This design was run with modified .lib files in place of the original ASAP7 PDK's. Gate delays, capacitances and power were changed (see the excerpt below), so these are not the results of the original ASAP7. The PDK's .lef, .gds and wire RC files are unchanged.

## config.mk

```make
export PLATFORM = asap7
export DESIGN_NAME = spm_seq_ctrl_flat
export DESIGN_NICKNAME = d
export VERILOG_FILES = /design/src/rtl/spm_pkg.sv /design/src/rtl/spm_seq_ctrl_if.sv /design/src/rtl/spm_deser.sv /design/src/rtl/spm_seq_ctrl.sv /design/src/flat_wrapper.sv
export SDC_FILE = /design/constraint.sdc
export NUM_CORES = 1
export LEC_CHECK = 0
export BUFFER_PORTS_ARGS = -buffer_cell BUFx2_ASAP7_75t_R
export CAP_MARGIN = 20
export CORE_AREA = 2 2 9.3 9.5
export CORNER = TC
export CTS_CLUSTER_DIAMETER = 10
export DETAILED_ROUTE_END_ITERATION = 7
export DIE_AREA = 0 0 11.3 11.5
export GPL_ROUTABILITY_DRIVEN = 1
export HOLD_SLACK_MARGIN = 5.0
export PLACE_DENSITY = 0.79
export SLEW_MARGIN = 10
export SYNTH_ARGS = -nofsm -noshare
export SYNTH_HDL_FRONTEND = slang
export SYNTH_HIERARCHICAL = 1
export SYNTH_MINIMUM_KEEP_SIZE = 0
export SYNTH_SLANG_ARGS = --single-unit
export TC_NLDM_LIB_FILES = /design/modified/asap7sc7p5t_AO_RVT_TT_nldm_211120.lib /design/modified/asap7sc7p5t_INVBUF_RVT_TT_nldm_220122.lib /design/modified/asap7sc7p5t_OA_RVT_TT_nldm_211120.lib /design/modified/asap7sc7p5t_SIMPLE_RVT_TT_nldm_211120.lib /design/modified/asap7sc7p5t_SEQ_RVT_TT_nldm_220123.lib
export TNS_END_PERCENT = 30
```

## constraint.sdc

```tcl
# times in ps, capacitances in fF
create_clock -name clk -period 283 [get_ports clk]
set_clock_uncertainty 10 [all_clocks]
set_input_delay 42.45 -clock clk [delete_from_list [all_inputs] [get_ports clk]]
set_output_delay 42.45 -clock clk [all_outputs]
set_load 3 [all_outputs]
```

## src/rtl/spm_pkg.sv

```systemverilog
// Shared types and defaults for the serial-parallel multiplier sequencer.
package spm_pkg;

  localparam int unsigned XW_DEF    = 8;
  localparam int unsigned YW_DEF    = 8;
  localparam int unsigned P_LAT_DEF = 1;

  typedef enum logic [1:0] {
    StIdle,
    StClear,
    StRun,
    StDone
  } spm_state_e;

  // RUN length: every product bit plus the spm output register depth.
  function automatic int unsigned run_len(input int unsigned xw, input int unsigned yw,
                                          input int unsigned p_lat);
    return xw + yw + p_lat;
  endfunction

endpackage

```

## src/rtl/spm_seq_ctrl_if.sv

```systemverilog
// Operand and product valid/ready handshakes of the spm sequencer.
interface spm_seq_ctrl_if #(
  parameter int unsigned XW = 8,
  parameter int unsigned YW = 8
);

  logic             in_valid;
  logic             in_ready;
  logic [XW-1:0]    in_x;
  logic [YW-1:0]    in_y;
  logic             out_valid;
  logic             out_ready;
  logic [XW+YW-1:0] out_p;

  modport master (
    output in_valid, in_x, in_y, out_ready,
    input  in_ready, out_valid, out_p
  );

  modport slave (
    input  in_valid, in_x, in_y, out_ready,
    output in_ready, out_valid, out_p
  );

endinterface

```

## src/rtl/spm_deser.sv

```systemverilog
// Serial-to-parallel product register: new bit enters at the MSB, shifts toward bit 0.
module spm_deser #(
  parameter int unsigned W = 16
) (
  input  logic         clk,
  input  logic         rst,
  input  logic         i_clr,
  input  logic         i_en,
  input  logic         i_bit,
  output logic [W-1:0] o_data
);

  logic [W-1:0] r_data;

  always_ff @(posedge clk or negedge rst) begin
    if (!rst) begin
      r_data <= '0;
    end else if (i_clr) begin
      r_data <= '0;
    end else if (i_en) begin
      r_data <= {i_bit, r_data[W-1:1]};
    end
  end

  assign o_data = r_data;

endmodule

```

## src/rtl/spm_seq_ctrl.sv

```systemverilog
// Sequencer for the spm array: loads x, clears the array, streams y LSB-first,
// and deserialises the product for a valid/ready result handshake.
module spm_seq_ctrl
  import spm_pkg::*;
#(
  parameter int unsigned XW    = XW_DEF,
  parameter int unsigned YW    = YW_DEF,
  parameter int unsigned P_LAT = P_LAT_DEF
) (
  input  logic          clk,
  input  logic          rst,
  spm_seq_ctrl_if.slave bus,
  output logic          busy,
  output logic          spm_clr,
  output logic [XW-1:0] spm_x,
  output logic          spm_y,
  input  logic          spm_p
);

  localparam int unsigned RunLen = run_len(XW, YW, P_LAT);
  localparam int unsigned CntW   = $clog2(RunLen + 1);
  localparam int unsigned PW     = XW + YW;

  spm_state_e    r_state, w_state_nxt;
  logic [CntW-1:0] r_cnt;
  logic [XW-1:0] r_x;
  logic [YW-1:0] r_y;
  logic [PW-1:0] w_p;

  logic w_in_ready, w_out_valid, w_busy, w_clr, w_y, w_cap_en, w_accept;

  assign w_accept = (r_state == StIdle) && bus.in_valid;

  always_comb begin
    w_state_nxt = r_state;
    w_in_ready  = 1'b0;
    w_out_valid = 1'b0;
    w_busy      = 1'b1;
    w_clr       = 1'b0;
    w_y         = 1'b0;
    w_cap_en    = 1'b0;
    unique case (r_state)
      StIdle: begin
        w_in_ready = 1'b1;
        w_busy     = 1'b0;
        if (bus.in_valid) w_state_nxt = StClear;
      end
      StClear: begin
        w_clr       = 1'b1;
        w_state_nxt = StRun;
      end
      StRun: begin
        w_y      = r_y[0];
        // The first P_LAT cycles only fill the spm output pipeline.
        w_cap_en = (r_cnt >= CntW'(P_LAT));
        if (r_cnt == CntW'(RunLen - 1)) w_state_nxt = StDone;
      end
      StDone: begin
        w_out_valid = 1'b1;
        if (bus.out_ready) w_state_nxt = StIdle;
      end
      default: w_state_nxt = StIdle;
    endcase
  end

  always_ff @(posedge clk or negedge rst) begin
    if (!rst) begin
      r_state <= StIdle;
      r_cnt   <= '0;
      r_x     <= '0;
      r_y     <= '0;
    end else begin
      r_state <= w_state_nxt;
      if (w_accept) begin
        r_x   <= bus.in_x;
        r_y   <= bus.in_y;
        r_cnt <= '0;
      end else if (r_state == StRun) begin
        r_y   <= r_y >> 1;
        r_cnt <= r_cnt + CntW'(1);
      end
    end
  end

  spm_deser #(
    .W(PW)
  ) u_deser (
    .clk   (clk),
    .rst   (rst),
    .i_clr (w_accept),
    .i_en  (w_cap_en),
    .i_bit (spm_p),
    .o_data(w_p)
  );

  assign bus.in_ready  = w_in_ready;
  assign bus.out_valid = w_out_valid;
  assign bus.out_p     = w_p;
  assign busy          = w_busy;
  assign spm_clr       = w_clr;
  assign spm_y         = w_y;
  // x stays on the bus between operations so the array never sees a glitch.
  assign spm_x         = r_x;

endmodule
```

## src/flat_wrapper.sv

```systemverilog
// flat-port wrapper written by rule: the top's interface ports become plain ports
module spm_seq_ctrl_flat import spm_pkg::*;
#(
  parameter int unsigned XW    = XW_DEF,
  parameter int unsigned YW    = YW_DEF,
  parameter int unsigned P_LAT = P_LAT_DEF
)
  (clk, rst, busy, spm_clr, spm_x, spm_y, spm_p, bus_in_valid, bus_in_x, bus_in_y, bus_out_ready, bus_in_ready, bus_out_valid, bus_out_p);
  spm_seq_ctrl_if #(.XW(XW), .YW(YW)) bus_i ();
  input  logic clk;
  input  logic rst;
  output logic busy;
  output logic spm_clr;
  output logic [XW-1:0] spm_x;
  output logic spm_y;
  input  logic spm_p;
  input wire logic [$bits(bus_i.in_valid)-1:0] bus_in_valid;
  input wire logic [$bits(bus_i.in_x)-1:0] bus_in_x;
  input wire logic [$bits(bus_i.in_y)-1:0] bus_in_y;
  input wire logic [$bits(bus_i.out_ready)-1:0] bus_out_ready;
  output wire logic [$bits(bus_i.in_ready)-1:0] bus_in_ready;
  output wire logic [$bits(bus_i.out_valid)-1:0] bus_out_valid;
  output wire logic [$bits(bus_i.out_p)-1:0] bus_out_p;
  assign bus_i.in_valid = bus_in_valid;
  assign bus_i.in_x = bus_in_x;
  assign bus_i.in_y = bus_in_y;
  assign bus_i.out_ready = bus_out_ready;
  assign bus_in_ready = bus_i.in_ready;
  assign bus_out_valid = bus_i.out_valid;
  assign bus_out_p = bus_i.out_p;
  spm_seq_ctrl #(.XW(XW), .YW(YW), .P_LAT(P_LAT)) u_core (.clk(clk), .rst(rst), .bus(bus_i), .busy(busy), .spm_clr(spm_clr), .spm_x(spm_x), .spm_y(spm_y), .spm_p(spm_p));
endmodule
```

## asap7_excerpts/config.mk

```make
# From asap7/config.mk (excerpt)
# A value set with ?= is a default, which the design's own settings replace.
export DONT_USE_CELLS          = *x1p*_ASAP7* *xp*_ASAP7*
export DONT_USE_CELLS          += SDF* ICG*
export IO_PLACER_H             ?= M4
export IO_PLACER_V             ?= M5
export MIN_ROUTING_LAYER       ?= M2
export MIN_CLK_ROUTING_LAYER   ?= M4
export MAX_ROUTING_LAYER       ?= M7
```

## asap7_excerpts/tech.lef

```lef
# From asap7/lef/asap7_tech_1x_201209.lef (excerpt)
LAYER M1
  TYPE ROUTING ;
  DIRECTION VERTICAL ;
  PITCH 0.036 ;
  WIDTH 0.018 ;
END M1
LAYER M2
  TYPE ROUTING ;
  DIRECTION HORIZONTAL ;
  WIDTH 0.018 ;
  PITCH 0.045 0.036 ;
END M2
LAYER M3
  TYPE ROUTING ;
  DIRECTION VERTICAL ;
  PITCH 0.036 ;
  WIDTH 0.018 ;
END M3
LAYER M4
  TYPE ROUTING ;
  DIRECTION HORIZONTAL ;
  PITCH 0.048 ;
  WIDTH 0.024 ;
END M4
LAYER M5
  TYPE ROUTING ;
  DIRECTION VERTICAL ;
  PITCH 0.048 ;
  WIDTH 0.024 ;
END M5
LAYER M6
  TYPE ROUTING ;
  DIRECTION HORIZONTAL ;
  PITCH 0.064 ;
  WIDTH 0.032 ;
END M6
LAYER M7
  TYPE ROUTING ;
  DIRECTION VERTICAL ;
  PITCH 0.064 ;
  WIDTH 0.032 ;
  TYPE ROUTING ;
  DIRECTION VERTICAL ;
END M7
# From asap7/lef/asap7sc7p5t_28_R_1x_220121a.lef (excerpt)
SITE asap7sc7p5t
  CLASS CORE ;
  SIZE 0.054 BY 0.270 ;
END asap7sc7p5t
```

## asap7_excerpts/setRC.tcl

```tcl
# From asap7/setRC.tcl (excerpt)
# Resistance in kohm and capacitance in fF, per um of wire. Final timing uses extracted values instead.
set_layer_rc -layer M2 -resistance 4.62311E-02 -capacitance 1.84542E-01
set_layer_rc -layer M3 -resistance 3.63251E-02 -capacitance 1.53955E-01
set_layer_rc -layer M4 -resistance 2.03083E-02 -capacitance 1.89434E-01
set_layer_rc -layer M5 -resistance 1.93005E-02 -capacitance 1.71593E-01
set_layer_rc -layer M6 -resistance 1.18619E-02 -capacitance 1.76146E-01
set_layer_rc -layer M7 -resistance 1.25311E-02 -capacitance 1.47030E-01
set_wire_rc -signal -resistance 3.23151E-02 -capacitance 1.73323E-01
set_wire_rc -clock -resistance 5.13971E-02 -capacitance 1.44549E-01
```

## asap7_excerpts/modified/cells.lib

```liberty
/* Modified .lib (not the original ASAP7 values) */
/* Excerpt of the modified library that the flow read. It holds, for a selection of cell families,
   the type with the most total area after synthesis (run 1). Some cells of the worst setup path
   after synthesis (run 1) are included. Some of that path's arcs have their delay table, with only
   the index points near the path's slews and loads. Where several tables fit an arc's edges, the
   slowest sets its delay; tables that set no delay on this path are left out. Further tables are
   examples, with their first few index points only. Units and nominal conditions, the same in each
   file, are given once. Everything else is left out. */
/* /design/modified/asap7sc7p5t_AO_RVT_TT_nldm_211120.lib (modified) */
library (asap7sc7p5t_AO_RVT_TT_nldm_211120) {
  delay_model : table_lookup;
  capacitive_load_unit (1,ff);
  leakage_power_unit : "1pW";
  time_unit : "1ps";
  voltage_unit : "1V";
  nom_voltage : 0.7;
  lu_table_template (delay_template_7x7_x1) {
    variable_1 : input_net_transition;
    variable_2 : total_output_net_capacitance;
  }
  cell (AO222x2_ASAP7_75t_R) {
    area : 0.17496;
    leakage_power () {
      value : 137.416;
    }
    pin (Y) {
      direction : output;
      function : "(A1 * A2) + (B1 * B2) + (C1 * C2)";
      max_capacitance : 92.16;
    }
    pin (A1) {
      direction : input;
      capacitance : 0.684949;
      rise_capacitance : 0.675954;
      fall_capacitance : 0.684949;
    }
    pin (A2) {
      direction : input;
      capacitance : 0.643332;
      rise_capacitance : 0.643325;
      fall_capacitance : 0.643332;
    }
    pin (B1) {
      direction : input;
      capacitance : 0.680498;
      rise_capacitance : 0.672204;
      fall_capacitance : 0.680498;
    }
    pin (B2) {
      direction : input;
      capacitance : 0.623807;
      rise_capacitance : 0.623807;
      fall_capacitance : 0.622232;
    }
    pin (C1) {
      direction : input;
      capacitance : 0.73643;
      rise_capacitance : 0.73643;
      fall_capacitance : 0.735305;
    }
    pin (C2) {
      direction : input;
      capacitance : 0.682234;
      rise_capacitance : 0.682234;
      fall_capacitance : 0.673245;
    }
  }
  cell (AOI211x1_ASAP7_75t_R) {
    area : 0.17496;
    pin (Y) {
      direction : output;
      function : "(!A1 * !B * !C) + (!A2 * !B * !C)";
      max_capacitance : 46.08;
      timing () {
        related_pin : "A2";
        timing_sense : negative_unate;
        timing_type : combinational;
        cell_fall (delay_template_7x7_x1) {
          index_1 ("20, 40, 80");
          index_2 ("2.88, 5.76");
          values ( \
            "29.2772, 44.1955", \
            "35.3103, 50.4246", \
            "46.164, 62.7743" \
          );
        }
      }
    }
    pin (A1) {
      direction : input;
      capacitance : 1.02669;
      rise_capacitance : 1.0167;
      fall_capacitance : 1.02669;
    }
    pin (A2) {
      direction : input;
      capacitance : 1.13132;
      rise_capacitance : 1.11159;
      fall_capacitance : 1.13132;
    }
    pin (B) {
      direction : input;
      capacitance : 1.10084;
      rise_capacitance : 1.0837;
      fall_capacitance : 1.10084;
    }
    pin (C) {
      direction : input;
      capacitance : 1.20524;
      rise_capacitance : 1.20524;
      fall_capacitance : 1.20439;
    }
  }
}
/* /design/modified/asap7sc7p5t_INVBUF_RVT_TT_nldm_220122.lib (modified) */
library (asap7sc7p5t_INVBUF_RVT_TT_nldm_211120) {
  lu_table_template (delay_template_7x7_x1) {
    variable_1 : input_net_transition;
    variable_2 : total_output_net_capacitance;
  }
  power_lut_template (power_template_7x7_x1) {
    variable_1 : input_transition_time;
    variable_2 : total_output_net_capacitance;
  }
  cell (BUFx6f_ASAP7_75t_R) {
    area : 0.1458;
    leakage_power () {
      value : 143.245;
    }
    pin (Y) {
      direction : output;
      function : "A";
      max_capacitance : 184.32;
      timing () {
        related_pin : "A";
        timing_sense : positive_unate;
        timing_type : combinational;
        cell_fall (delay_template_7x7_x1) {
          index_1 ("40, 80");
          index_2 ("5.76, 11.52, 23.04");
          values ( \
            "32.2665, 36.5161, 43.885", \
            "41.5435, 45.9704, 53.5302" \
          );
        }
      }
    }
    pin (A) {
      direction : input;
      capacitance : 1.4675;
      rise_capacitance : 1.46606;
      fall_capacitance : 1.4675;
    }
  }
  cell (INVx1_ASAP7_75t_R) {
    area : 0.04374;
    leakage_power () {
      value : 21.9983;
    }
    pin (Y) {
      direction : output;
      function : "!A";
      max_capacitance : 46.08;
      timing () {
        related_pin : "A";
        timing_sense : negative_unate;
        timing_type : combinational;
        cell_rise (delay_template_7x7_x1) {
          index_1 ("5, 10");
          index_2 ("0.72, 1.44, 2.88");
          values ( \
            "7.32158, 10.4317, 16.51", \
            "9.22132, 12.3129, 18.3517" \
          );
        }
      }
      internal_power () {
        related_pin : "A";
        rise_power (power_template_7x7_x1) {
          index_1 ("5, 10");
          index_2 ("0.72, 1.44, 2.88");
          values ( \
            "0.15197, 0.155946, 0.158632", \
            "0.145296, 0.149047, 0.150196" \
          );
        }
      }
    }
    pin (A) {
      direction : input;
      capacitance : 0.663323;
      rise_capacitance : 0.663323;
      fall_capacitance : 0.663022;
    }
  }
}
/* /design/modified/asap7sc7p5t_OA_RVT_TT_nldm_211120.lib (modified) */
library (asap7sc7p5t_OA_RVT_TT_nldm_211120) {
  lu_table_template (delay_template_7x7_x1) {
    variable_1 : input_net_transition;
    variable_2 : total_output_net_capacitance;
  }
  power_lut_template (power_template_7x7_x1) {
    variable_1 : input_transition_time;
    variable_2 : total_output_net_capacitance;
  }
  cell (OA211x2_ASAP7_75t_R) {
    area : 0.11664;
    leakage_power () {
      value : 96.6521;
    }
    pin (Y) {
      direction : output;
      function : "(A1 * B * C) + (A2 * B * C)";
      max_capacitance : 92.16;
      timing () {
        related_pin : "B";
        timing_sense : positive_unate;
        timing_type : combinational;
        when : "(A1 * !A2 * C)";
        cell_rise (delay_template_7x7_x1) {
          index_1 ("5, 10, 20, 40");
          index_2 ("1.44, 2.88");
          values ( \
            "23.3872, 26.9944", \
            "24.4989, 28.1024", \
            "26.5797, 30.1815", \
            "30.6894, 34.2248" \
          );
        }
      }
      internal_power () {
        related_pin : "C";
        when : "(!A1 * A2 * B)";
        rise_power (power_template_7x7_x1) {
          index_1 ("5, 10, 20");
          index_2 ("1.44, 2.88, 5.76");
          values ( \
            "0.24266, 0.250631, 0.260814", \
            "0.240118, 0.248268, 0.259152", \
            "0.238308, 0.245833, 0.256062" \
          );
        }
      }
    }
    pin (A1) {
      direction : input;
      capacitance : 0.693091;
      rise_capacitance : 0.686035;
      fall_capacitance : 0.693091;
    }
    pin (A2) {
      direction : input;
      capacitance : 0.734009;
      rise_capacitance : 0.733644;
      fall_capacitance : 0.734009;
    }
    pin (B) {
      direction : input;
      capacitance : 0.559213;
      rise_capacitance : 0.559213;
      fall_capacitance : 0.55032;
    }
    pin (C) {
      direction : input;
      capacitance : 0.574325;
      rise_capacitance : 0.574325;
      fall_capacitance : 0.562116;
    }
  }
}
/* /design/modified/asap7sc7p5t_SIMPLE_RVT_TT_nldm_211120.lib (modified) */
library (asap7sc7p5t_SIMPLE_RVT_TT_nldm_211120) {
  lu_table_template (delay_template_7x7_x1) {
    variable_1 : input_net_transition;
    variable_2 : total_output_net_capacitance;
  }
  cell (AND2x2_ASAP7_75t_R) {
    area : 0.08748;
    leakage_power () {
      value : 70.3994;
    }
    pin (Y) {
      direction : output;
      function : "(A * B)";
      max_capacitance : 92.16;
    }
    pin (A) {
      direction : input;
      capacitance : 0.502659;
      rise_capacitance : 0.502659;
      fall_capacitance : 0.488907;
    }
    pin (B) {
      direction : input;
      capacitance : 0.547375;
      rise_capacitance : 0.547066;
      fall_capacitance : 0.547375;
    }
  }
  cell (AND4x1_ASAP7_75t_R) {
    area : 0.10206;
    pin (Y) {
      direction : output;
      function : "(A * B * C * D)";
      max_capacitance : 46.08;
      timing () {
        related_pin : "B";
        timing_sense : positive_unate;
        timing_type : combinational;
        cell_rise (delay_template_7x7_x1) {
          index_1 ("40, 80, 160");
          index_2 ("1.44, 2.88");
          values ( \
            "42.219, 49.4884", \
            "49.1138, 56.7739", \
            "58.957, 66.658" \
          );
        }
      }
    }
    pin (A) {
      direction : input;
      capacitance : 0.618405;
      rise_capacitance : 0.617202;
      fall_capacitance : 0.618405;
    }
    pin (B) {
      direction : input;
      capacitance : 0.574622;
      rise_capacitance : 0.574622;
      fall_capacitance : 0.562816;
    }
    pin (C) {
      direction : input;
      capacitance : 0.571276;
      rise_capacitance : 0.571276;
      fall_capacitance : 0.557534;
    }
    pin (D) {
      direction : input;
      capacitance : 0.59049;
      rise_capacitance : 0.59049;
      fall_capacitance : 0.576994;
    }
  }
  cell (NAND2x1_ASAP7_75t_R) {
    area : 0.08748;
    leakage_power () {
      value : 39.2313;
    }
    pin (Y) {
      direction : output;
      function : "(!A) + (!B)";
      max_capacitance : 46.08;
      timing () {
        related_pin : "B";
        timing_sense : negative_unate;
        timing_type : combinational;
        cell_rise (delay_template_7x7_x1) {
          index_1 ("10, 20, 40");
          index_2 ("0.72, 1.44");
          values ( \
            "9.24742, 11.9834", \
            "12.1106, 15.2697", \
            "16.1761, 20.4862" \
          );
        }
      }
    }
    pin (A) {
      direction : input;
      capacitance : 1.00999;
      rise_capacitance : 1.00999;
      fall_capacitance : 0.97305;
    }
    pin (B) {
      direction : input;
      capacitance : 1.01014;
      rise_capacitance : 1.00862;
      fall_capacitance : 1.01014;
    }
  }
  cell (NOR2x1_ASAP7_75t_R) {
    area : 0.08748;
    leakage_power () {
      value : 29.5426;
    }
    pin (Y) {
      direction : output;
      function : "(!A * !B)";
      max_capacitance : 46.08;
      timing () {
        related_pin : "A";
        timing_sense : negative_unate;
        timing_type : combinational;
        cell_rise (delay_template_7x7_x1) {
          index_1 ("5, 10, 20");
          index_2 ("0.72, 1.44");
          values ( \
            "8.35653, 10.8827", \
            "9.71036, 12.2565", \
            "11.8598, 14.693" \
          );
        }
      }
    }
    pin (A) {
      direction : input;
      capacitance : 1.36185;
      rise_capacitance : 1.31069;
      fall_capacitance : 1.36185;
    }
    pin (B) {
      direction : input;
      capacitance : 1.38336;
      rise_capacitance : 1.38336;
      fall_capacitance : 1.38001;
    }
  }
  cell (OR4x1_ASAP7_75t_R) {
    area : 0.10206;
    leakage_power () {
      value : 31.0894;
    }
    pin (Y) {
      direction : output;
      function : "(A) + (B) + (C) + (D)";
      max_capacitance : 46.08;
      timing () {
        related_pin : "A";
        timing_sense : positive_unate;
        timing_type : combinational;
        cell_rise (delay_template_7x7_x1) {
          index_1 ("5, 10, 20");
          index_2 ("0.72, 1.44, 2.88");
          values ( \
            "13.4965, 16.5622, 22.3852", \
            "15.1914, 18.2426, 24.071", \
            "18.1063, 21.1593, 26.9953" \
          );
        }
      }
    }
    pin (A) {
      direction : input;
      capacitance : 0.828683;
      rise_capacitance : 0.828683;
      fall_capacitance : 0.823572;
    }
    pin (B) {
      direction : input;
      capacitance : 0.767078;
      rise_capacitance : 0.752093;
      fall_capacitance : 0.767078;
    }
    pin (C) {
      direction : input;
      capacitance : 0.76141;
      rise_capacitance : 0.74647;
      fall_capacitance : 0.76141;
    }
    pin (D) {
      direction : input;
      capacitance : 0.788452;
      rise_capacitance : 0.771161;
      fall_capacitance : 0.788452;
    }
  }
  cell (TIEHIx1_ASAP7_75t_R) {
    area : 0.04374;
    leakage_power () {
      value : 0.31566;
    }
    pin (H) {
      direction : output;
      function : "1";
    }
  }
}
/* /design/modified/asap7sc7p5t_SEQ_RVT_TT_nldm_220123.lib (modified) */
library (asap7sc7p5t_SEQ_RVT_TT_nldm_220123) {
  lu_table_template (delay_template_7x7) {
    variable_1 : input_net_transition;
    variable_2 : total_output_net_capacitance;
  }
  power_lut_template (passive_power_template_7x1) {
    variable_1 : input_transition_time;
  }
  cell (DFFASRHQNx1_ASAP7_75t_R) {
    area : 0.37908;
    leakage_power () {
      value : 121.193;
    }
    pin (QN) {
      direction : output;
      function : "IQN";
      max_capacitance : 46.08;
      timing () {
        related_pin : "CLK";
        timing_sense : non_unate;
        timing_type : rising_edge;
        cell_rise (delay_template_7x7) {
          index_1 ("5, 10");
          index_2 ("1.44, 2.88, 5.76");
          values ( \
            "51.3901, 59.1515, 71.9889", \
            "52.958, 60.7247, 73.5629" \
          );
        }
      }
    }
    pin (CLK) {
      direction : input;
      capacitance : 0.513818;
      rise_capacitance : 0.513818;
      fall_capacitance : 0.511817;
      internal_power () {
        when : "(!D * !RESETN * !SETN * !QN)";
        rise_power (passive_power_template_7x1) {
          index_1 ("5, 10");
          values ( \
            "0.309736, 0.306365" \
          );
        }
      }
    }
    pin (D) {
      direction : input;
      capacitance : 0.623464;
      rise_capacitance : 0.623464;
      fall_capacitance : 0.620218;
    }
    pin (RESETN) {
      direction : input;
      capacitance : 0.821167;
      rise_capacitance : 0.821167;
      fall_capacitance : 0.81843;
    }
    pin (SETN) {
      direction : input;
      capacitance : 1.19819;
      rise_capacitance : 1.19574;
      fall_capacitance : 1.19819;
    }
    ff (IQN,IQNN) {
      clear : "!SETN";
      clocked_on : "CLK";
      next_state : "!D";
      preset : "!RESETN";
    }
  }
}
```

Results with the modified .lib:
# After elaboration in Yosys (flattened, before gate mapping)
# Index checks and enable logic that the tools add are counted.
[op_classes]
add_sub_neg = 1
order_cmp = 1
eq_ne = 7
muxes = 16
reduce_logical = 5
[op_table]
columns = ["op", "n"]
rows = [
  ["16-bit 2-to-1 mux", 2],
  ["8-bit 2-to-1 mux", 2],
  ["5-bit 2-to-1 mux", 2],
  ["2-bit case mux with 4 select lines", 1],
  ["1-bit 2-to-1 mux", 6],
  ["2-bit 2-to-1 mux", 3],
  ["5-bit by 1-bit adder with 5-bit output (second input constant)", 1],
  ["5-bit equality test (second input constant)", 1],
  ["5-bit by 1-bit >= comparator with 1-bit output (second input constant)", 1],
  ["2-bit equality test (second input constant)", 2],
  ["2-bit inequality test (second input constant)", 2],
  ["2-bit nonzero test", 2],
  ["3-bit AND reduction", 1],
  ["2-bit by 1-bit equality test with 1-bit output (second input constant)", 1],
  ["2-bit zero test", 1],
  ["2-bit by 1-bit inequality test with 1-bit output (second input constant)", 1],
  ["1-bit logical AND", 1],
]
[word_totals]
register_bits = 39
inputBits = 21
out_inout_bits = 29
word_cells = 35

# Depth between registers and ports, before layout
# Gate-level depths: netlist (run 1).
[depth]
ltp_word = 4
depth_mapped = 7
depth_no_buf = 4

# Modules after synthesis
# Netlist (run 1), hierarchy kept.
[modules_own_cells]
columns = ["module", "n_inst", "cells_each", "area_each_um2", "seq_area_each_um2"]
rows = [
  ["spm_seq_ctrl", 1, 110, 16.825, 8.719],
  ["spm_deser", 1, 71, 10.673, 6.065],
]

# Least setup slack after synthesis (run 1)
# Ideal clock, no wire load.
[synth_timing]
path_type = "reg2reg"
from = "register u_core.r_cnt[1]"
to = "register u_core.u_deser.r_data[14], in the netlist u_core/u_deser/o_data[14]"
setup_time_ps = 17.3
arrival_ps = 237.5
t_required_ps = 255.7
setup_slack_ps = 18.2
path_stages_with_launch = 6
path_buffers = 1
period_less_slack_ps = 264.8
path_cell_list = "DFFASRHQNx1 > AND4x1 > AOI211x1 > BUFx6f > NAND2x1 > OA211x2"
[synth_between]
elab_chain_len = 3
[synth_rtl]
columns = ["item", "line", "source"]
rows = [
  ["start, declared", "spm_seq_ctrl.sv:25", "logic [CntW-1:0] r_cnt;"],
  ["start signal, assigned", "spm_seq_ctrl.sv:80", "r_cnt <= r_cnt + CntW'(1);"],
  ["5-bit by 1-bit >= comparator with 1-bit output", "spm_seq_ctrl.sv:55", "w_cap_en = (r_cnt >= CntW'(P_LAT));"],
  ["1-bit 2-to-1 mux", "spm_seq_ctrl.sv:42", "unique case (r_state)"],
  ["via u_core.w_cap_en", "spm_seq_ctrl.sv:30", "logic w_in_ready, w_out_valid, w_busy, w_clr, w_y, w_cap_en, w_accept;"],
  ["2-bit nonzero test (no source line)", "-", ""],
  ["end signal, assigned", "spm_deser.sv:21", "r_data <= {i_bit, r_data[W-1:1]};"],
  ["end, declared", "spm_deser.sv:13", "logic [W-1:0] r_data;"],
]
# The timed path passes the listed nets, and every way through them passes these cells.
# A chain may end at the register's enable or synchronous reset.

# Worst setup path in the final report (run 1)
[layout_timing]
from = "register u_core.r_state[1]"
to = "output port bus_out_valid"
[layout_between]
elab_chain_len = 2
[layout_rtl]
columns = ["item", "line", "source"]
rows = [
  ["start, declared", "spm_seq_ctrl.sv:24", "spm_state_e r_state, w_state_nxt;"],
  ["start signal, assigned", "spm_seq_ctrl.sv:68", "r_state <= StIdle;"],
  ["start signal, assigned", "spm_seq_ctrl.sv:73", "r_state <= w_state_nxt;"],
  ["2-bit equality test", "spm_seq_ctrl.sv:42", ""],
  ["1-bit 2-to-1 mux", "spm_seq_ctrl.sv:42", ""],
  ["end, declared", "flat_wrapper.sv:22", "output wire logic [$bits(bus_i.out_valid)-1:0] bus_out_valid;"],
]
# No other way between the ends.

# Cells and area after synthesis (run 1), for the excerpt's cell types
[synth_cells_by_type]
columns = ["cell", "n", "total_area_um2"]
rows = [
  ["DFFASRHQNx1", 39, 14.784],
  ["OA211x2", 15, 1.750],
  ["INVx1", 39, 1.706],
  ["NAND2x1", 15, 1.312],
  ["AO222x2", 7, 1.225],
  ["AND2x2", 11, 0.962],
  ["BUFx6f", 4, 0.583],
  ["NOR2x1", 4, 0.350],
  ["AND4x1", 3, 0.306],
  ["OR4x1", 2, 0.204],
  ["AOI211x1", 1, 0.175],
  ["TIEHIx1", 2, 0.087],
  ["types not in the excerpt (18)", 39, 4.053],
  ["total", 181, 27.498],
]

# Cell delays on the worst setup path before layout (run 1)
# Ideal clock, no wire load.
[synth_launch]
path_type = "reg2reg"
launch_clk_at_ps = 0.0
[synth_arcs]
columns = ["cell", "arc", "edge_in_out", "in_slew_ps", "load_cap_fF", "arc_delay_ps", "t_out_ps"]
rows = [
  ["DFFASRHQNx1", "CLK->QN", "rise->rise", 0.0, 5.76, 70.4, 70.4],
  ["AND4x1", "B->Y", "rise->rise", 57.5, 1.69, 46.5, 116.9],
  ["AOI211x1", "A2->Y", "rise->fall", 25.2, 5.20, 42.9, 159.9],
  ["BUFx6f", "A->Y", "fall->fall", 69.6, 10.10, 42.4, 202.3],
  ["NAND2x1", "B->Y", "fall->rise", 19.8, 0.56, 11.4, 213.6],
  ["OA211x2", "B->Y", "rise->rise", 17.0, 0.62, 23.9, 237.5],
]
[synth_capture]
arrival_ps = 237.5
t_required_ps = 255.7
setup_slack_ps = 18.2

Results with the modified .lib:
==> summary.txt, run 1 <==
status: finished, violations left
failing checks: negative setup slack
global-route track usage on M2: 11.68%
sequential fraction of the synthesis area: 53.76%
gr busiest metal: M2
Crit Path Class: reg -> out
cells along the critical path: BUFx3 -> BUFx3 -> NOR2x1 -> BUFx3
Longest Clk Path Bufs: 2
WL/cell: 1.624 um
fraction of layout cells with a size suffix above 1: 45.90%
Worst-path clk slew: 46 ps
Final GP Congestion: 0.5277
hold path depth: 3
WL final: 583 um
TritonCTS Buffers: 5
row cnt: 27
Worst Path Arrival: 233 ps
Clock Latency Late Sink: 64 ps
die area: 130.0 um2
Post-DP Area: 33.78 um2
M4 Use GR: 2.665%
first-pass GRT wire length: 933 um
RSZ-0062 raised after global routing: true
CTS Root Buffer Type: BUFx2
vias in the first global route: 1991
CTS tree: done
io pins: 50
most frequent cells in the layout: BUFx2, DFFASRHQNx1, TIEHIx1
reg2reg setup slack: 12 ps
Mapped Cells: 181
CP max stage delay: 72 ps
Final ANT Viol Nets: 0
IR drop worst, VDD: 8.863 mV
Final setup viols: 1
gr usage total: 5.518%
# fillers: 273
Final period util: 100.9%
pre-CTS WS: 31.01 ps
vias after detailed routing: 2111
fin nets: 325
ANT cells: 0
Max Slew Vio Count: 0
Worst Tran Pin Value: 207.7 ps
Final Util: 70.59%
Num Clock Sinks: 39
syn_area_per_cell: 0.1519 um2
DR vias/cell: 5.880
DR DRC count: 0
Iter 0 DRT Violations: 99
mapped cell area: 27.50 um2
final worst slack: -2.658 ps
PortBufs: 49
Max FO, Critical Path: 4
grt ovf: 0
Critical R2R Capture: u_core/u_deser/o_data[4]$_DFFE_PN0P_
Crit. End Element: primary output
Slew headroom: 35.09%
Hold EP: u_core/r_y[3]$_DFFE_PN0P_
Critical R2R Launch: u_core/r_state[1]$_DFFE_PN0P_
fin crit period: 285.7 ps
chip height: 11.50 um
Async SR Flop Fraction: 100.0%
post-synthesis register bit count: 39
PD cells: 31860 nW/um2
CP Launch Type: flip-flop
Hold Crit Class: in -> reg
MaxCap Viol Count: 0
yosys warns: 34
initial core utilization: 52.13%
Req. time, crit path: 231 ps
total power: 1.186 mW
maximum number of pins on one net before global-route repair: 40
endpoints failing hold: 0
Layout area overhead: 35.42%
min-delay src: bus_in_y[3]
Reg2Reg Depth: 5
crit path max-delay cell type: DFFASRHQNx1
most common cell after layout, fill and taps aside: BUFx2
Yosys cell types: 30
FMAX: 3501 MHz
crit-path most repeated cell: BUFx3
Post-synth top flop: DFFASRHQNx1
post-route cell area: 37.24 um2
H-tree depth: 2
drt pass-1 iters: 4
Die X: 11.30 um
Core Box Area: 52.75 um2
GR M3 Demand/Resource: 10.64%
P_leak: 10.74 nW
post-DP HPWL: 411.3 um
-- flip-flops by register name, summed over array words and instances (netlist names) --
register	flops
u_core/spm_x	8
u_core/r_state	2
u_core/r_y	8
u_core/r_cnt	5
u_core/u_deser/o_data	16
-- final cells by class --
type	count	area (um2)	area share, %
sequential	39	14.78	39.70
tie	39	1.706	4.581
inverter	42	1.939	5.208
tap	54	1.575	4.229
timing repair buffer	89	6.853	18.40
multi-input combinational	88	9.535	25.61
clock inverter	3	0.4811	1.292
clock buffer	5	0.3645	0.9789
-- synth_stat cells (2+ instances only) --
library cell  count  share of area, %
DFFASRHQNx1      39                54
INVx1            39               6.2
NAND2x1          15               4.8
OA211x2          15               6.4
AND2x2           11               3.5
AO21x1           11               3.5
AO222x2           7               4.5
AND3x1            4               1.3
BUFx3             4               1.3
BUFx6f            4               2.1
NOR2x1            4               1.3
AND4x1            3               1.1
INVx2             3              0.64
OAI21x1           3               1.3
OA21x2            2              0.74
OR4x1             2              0.74
TIEHIx1           2              0.32
-- through the flow --
step | cells | hold slack (ps) | setup TNS [ps]
6_report | 359 | 9.096 | -2.658
5_1_grt | 359 | 5.116 | -13.17
4_1_cts | 354 | 5.075 | -3.555
3_5_place_dp | 320 | 53.10 | 0
3_3_place_gp | 320 | 52.94 | 0
2_1_floorplan | 218 | 13.19 | 0
-- worst max-delay path by stage --
| stage | start | cells after the start | to | slack [ps] |
|---|---|---|---|---|
| detailed placement | u_core/r_state[1]$_DFFE_PN0P_ | 3 | u_core/u_deser/o_data[4]$_DFFE_PN0P_ | 31 |
| global route | u_core/r_state[1]$_DFFE_PN0P_ | 4 | bus_out_valid | -10 |
| floorplan | u_core/r_cnt[1]$_DFFE_PN0P_ | 5 | u_core/u_deser/o_data[14]$_DFFE_PN0P_ | 18 |
| finish | u_core/r_state[1]$_DFFE_PN0P_ | 4 | bus_out_valid | -3 |
| CTS | u_core/r_state[1]$_DFFE_PN0P_ | 4 | busy | -2 |
| global placement | u_core/r_state[1]$_DFFE_PN0P_ | 3 | u_core/u_deser/o_data[8]$_DFFE_PN0P_ | 35 |
-- critical path, delay by kind of cell, from the launching register on --
| family | cells | cell delay [ps] |
|---|---|---|
| DFF | 1 | 72 |
| and+or+nand+nor | 1 | 15 |
| buffers and inverters | 3 | 81 |
-- layer usage --
| metal | wire length, um | vias up |
|---|---|---|
| M7 | 0 | - |
| M6 | 0 | 0 |
| M5 | 30 | 0 |
| M4 | 64 | 35 |
| M3 | 285 | 140 |
| M2 | 202 | 1135 |
| M1 | - | 801 |
-- repair_timing --
action,CTS,global route
resized for setup,2,9
hold buffers,23,3
setup buffers,3,2
endpoints found under the hold margin,19,6
pin swaps,0,2
endpoints found under the setup margin,5,4
-- cell families after synthesis --
logic type / count (synthesis) / share of synthesized area (%)
and+or+nand+nor: 44 / 14.90
buffers and inverters: 52 / 11.45
AOI/OAI and AO/OA: 44 / 19.57
other: 2 / 0.3181
DFF: 39 / 53.76
-- report_power, final --
group,switching [mW],internal (mW)
registers,0.0492,0.317
logic,0.311,0.400
clock network,0.0659,0.0438
total,0.426,0.760
(Power assumes the default switching activity.)
==> inputs of run 2 (changes only) <==
--- a/config.mk
+++ b/config.mk
@@ -15,6 +15,7 @@
 export GPL_ROUTABILITY_DRIVEN = 1
 export HOLD_SLACK_MARGIN = 5.0
 export PLACE_DENSITY = 0.79
+export SKIP_LAST_GASP = 1
 export SLEW_MARGIN = 10
 export SYNTH_ARGS = -nofsm -noshare
 export SYNTH_HDL_FRONTEND = slang
Results with the modified .lib:
==> run 2 against run 1 <==
Net effect:
- the run still ends with negative setup slack unresolved
- sequential power is essentially flat
- final area fell by 0.31%
- combinational power shrank 0.8%
- critical path type unchanged
- clock-buffer cell count did not move
- critical endpoint unchanged
- final cell count did not move
- utilization shrank 0.22 points
==> summary.txt, run 2 (synthesis gave the netlist of run 1 again) <==
status: finished, violations left
failing checks: negative setup slack
FMAX: 3500 MHz (about the same)
first-pass GRT wire length: 933 um (unchanged)
crit path max-delay cell type: DFFASRHQNx1
RSZ-0062 raised after global routing: true
most frequent cells in the layout: BUFx2, INVx1, DFFASRHQNx1, TIEHIx1
Crit path max-delay family: buffers and inverters
die area: 130.0 um2 (unchanged)
Crit. End Element: primary output
max reg flops: 16 (unchanged)
Core Box Area: 52.75 um2 (unchanged)
WL final: 577 um (-1.0%)
Slew headroom: 36.25% (+1.2 points)
initial core utilization: 52.13% (unchanged)
cells along the critical path: BUFx3 -> BUFx3 -> NOR2x1 -> BUFx3
DR vias/cell: 5.916 (+0.62%)
row cnt: 27 (unchanged)
vias in the first global route: 1991 (unchanged)
WL/cell: 1.607 um (-1.0%)
fin crit period: 285.7 ps (+0.02620 ps)
MaxCap Viol Count: 0 (unchanged)
Final setup viols: 1 (unchanged)
endpoints failing hold: 0 (unchanged)
Clock Latency Late Sink: 65 ps (about the same)
Worst Tran Pin Value: 204.0 ps (-3.712 ps)
Hold Crit Class: in -> reg
H-tree depth: 2 (unchanged)
ANT cells: 0 (unchanged)
fraction of layout cells with a size suffix above 1: 45.57% (-0.33 points)
Buf/Inv on CP: 3 (unchanged)
Layout area overhead: 34.99%
Req. time, crit path: 231 ps (about the same)
Max Slew Vio Count: 0 (unchanged)
most common cell after layout, fill and taps aside: BUFx2
TritonCTS Buffers: 5 (unchanged)
Die X: 11.30 um (unchanged)
DR DRC count: 0 (unchanged)
setup_tns: -2.684 ps (-0.02620 ps)
PD cells: 31790 nW/um2 (-0.22%)
vias after detailed routing: 2124 (+0.62%)
io pins: 50 (unchanged)
Worst-path clk slew: 48 ps (about the same)
hold slack: 8.937 ps (-0.1590 ps)
CTS Root Buffer Type: BUFx2
crit-path most repeated cell: BUFx3
post-DP HPWL: 411.3 um (unchanged)
drt pass-1 iters: 3 (-1)
gr usage total: 5.518% (unchanged)
Worst Path Arrival: 233 ps (about the same)
Crit Path Class: reg -> out
final worst slack: -2.684 ps (-0.02620 ps)
fin nets: 325 (unchanged)
CP Launch Type: flip-flop
PortBufs: 49 (unchanged)
CP max stage delay: 72 ps (about the same)
Longest Clk Path Bufs: 2 (unchanged)
Final GP Congestion: 0.5277 (unchanged)
CTS tree: done
Final ANT Viol Nets: 0 (unchanged)
grt ovf: 0 (unchanged)
maximum number of pins on one net before global-route repair: 40 (unchanged)
Final period util: 100.9% (about the same)
Max FO, Critical Path: 4 (unchanged)
IR drop worst, VDD: 8.767 mV (-1.1%)
Iter 0 DRT Violations: 88 (-11%)
chip height: 11.50 um (unchanged)
# fillers: 268 (-1.8%)
Num Clock Sinks: 39 (unchanged)
P_leak: 10.62 nW (-1.2%)
==> run 2: changes by cell type in the layout (fill, tap and decap cells not counted) <==
cell	change
BUFx2	+1
BUFx6f	-1
INVx1	+1
INVx2	+1
INVx3	-2
==> run 2: worst reg2reg max path, stage by stage (launching register included) <==
cell and delay, ps:
DFFASRHQNx1 70, BUFx3 31, BUFx3 26, AND3x2 52, INVx2 41, OA211x2 50
==> run 2: final timing paths <==
check                                                    from                                    to  slack, ps  depth (start not counted)
worst max-delay path            u_core/r_state[1]$_DFFE_PN0P_                         bus_out_valid         -3                          4
worst min-delay path                              bus_in_y[3]             u_core/r_y[3]$_DFFE_PN0P_          9                          3
worst max register to register  u_core/r_state[1]$_DFFE_PN0P_  u_core/u_deser/o_data[4]$_DFFE_PN0P_          2                          5
worst min register to register    u_core/spm_x[2]$_DFFE_PN0P_           u_core/spm_x[2]$_DFFE_PN0P_         54                          2
max in group asynchronous                                 rst           u_core/r_cnt[1]$_DFFE_PN0P_        198                          2
min in group asynchronous                                 rst           u_core/spm_x[7]$_DFFE_PN0P_         24                          2
==> run 2: through the flow <==
step / instance area [um2] / std cells / worst slack (ps) / total power [mW] / util [%]
6_report: 37.12 / 359 / -2.684 / 1.180 / 70.37
3_3_place_gp: 33.78 / 320 / 35.05 / 1.023 / 64.04
4_1_cts: 36.63 / 354 / -2.140 / 1.164 / 69.43
2_1_floorplan: 29.12 / 218 / 18.19 / 0.8908 / -
3_5_place_dp: 33.78 / 320 / 31.01 / 1.029 / 64.04
5_1_grt: 37.12 / 359 / -10.38 / 1.220 / 70.37
==> run 2: power by group <==
part	internal (mW)	switching [mW]
clock	0.0438	0.0658
combinational	0.395	0.310
sequential	0.317	0.0490
total	0.756	0.424
==> run 2: timing repair <==
action,in CTS,in global routing
setup buffers,3,2
gates resized for setup,2,4
pin swaps,0,0
hold buffers,23,3
endpoints found under the setup margin,5,4
hold endpoints to repair,19,6
==> run 2: cell type report <==
type                            instances  area [um2]  share of cell area, %
Tie cell                               39       1.706                  4.595
Timing Repair Buffer                   89       6.780                  18.26
Clock inverter                          3      0.4811                  1.296
Inverter                               42       1.895                  5.106
Multi-Input combinational cell         88       9.535                  25.69
Tap cell                               54       1.575                  4.242
Clock buffer                            5      0.3645                 0.9819
Sequential cell                        39       14.78                  39.83
==> run 2: per-layer routing <==
metal	routed length [um]	GRT usage, %	vias to the layer above
M1	-	-	801
M2	202	11.68	1143
M3	277	10.64	145
M4	66	2.665	35
M5	30	2.123	0
M6	0	0	0
M7	0	0	-
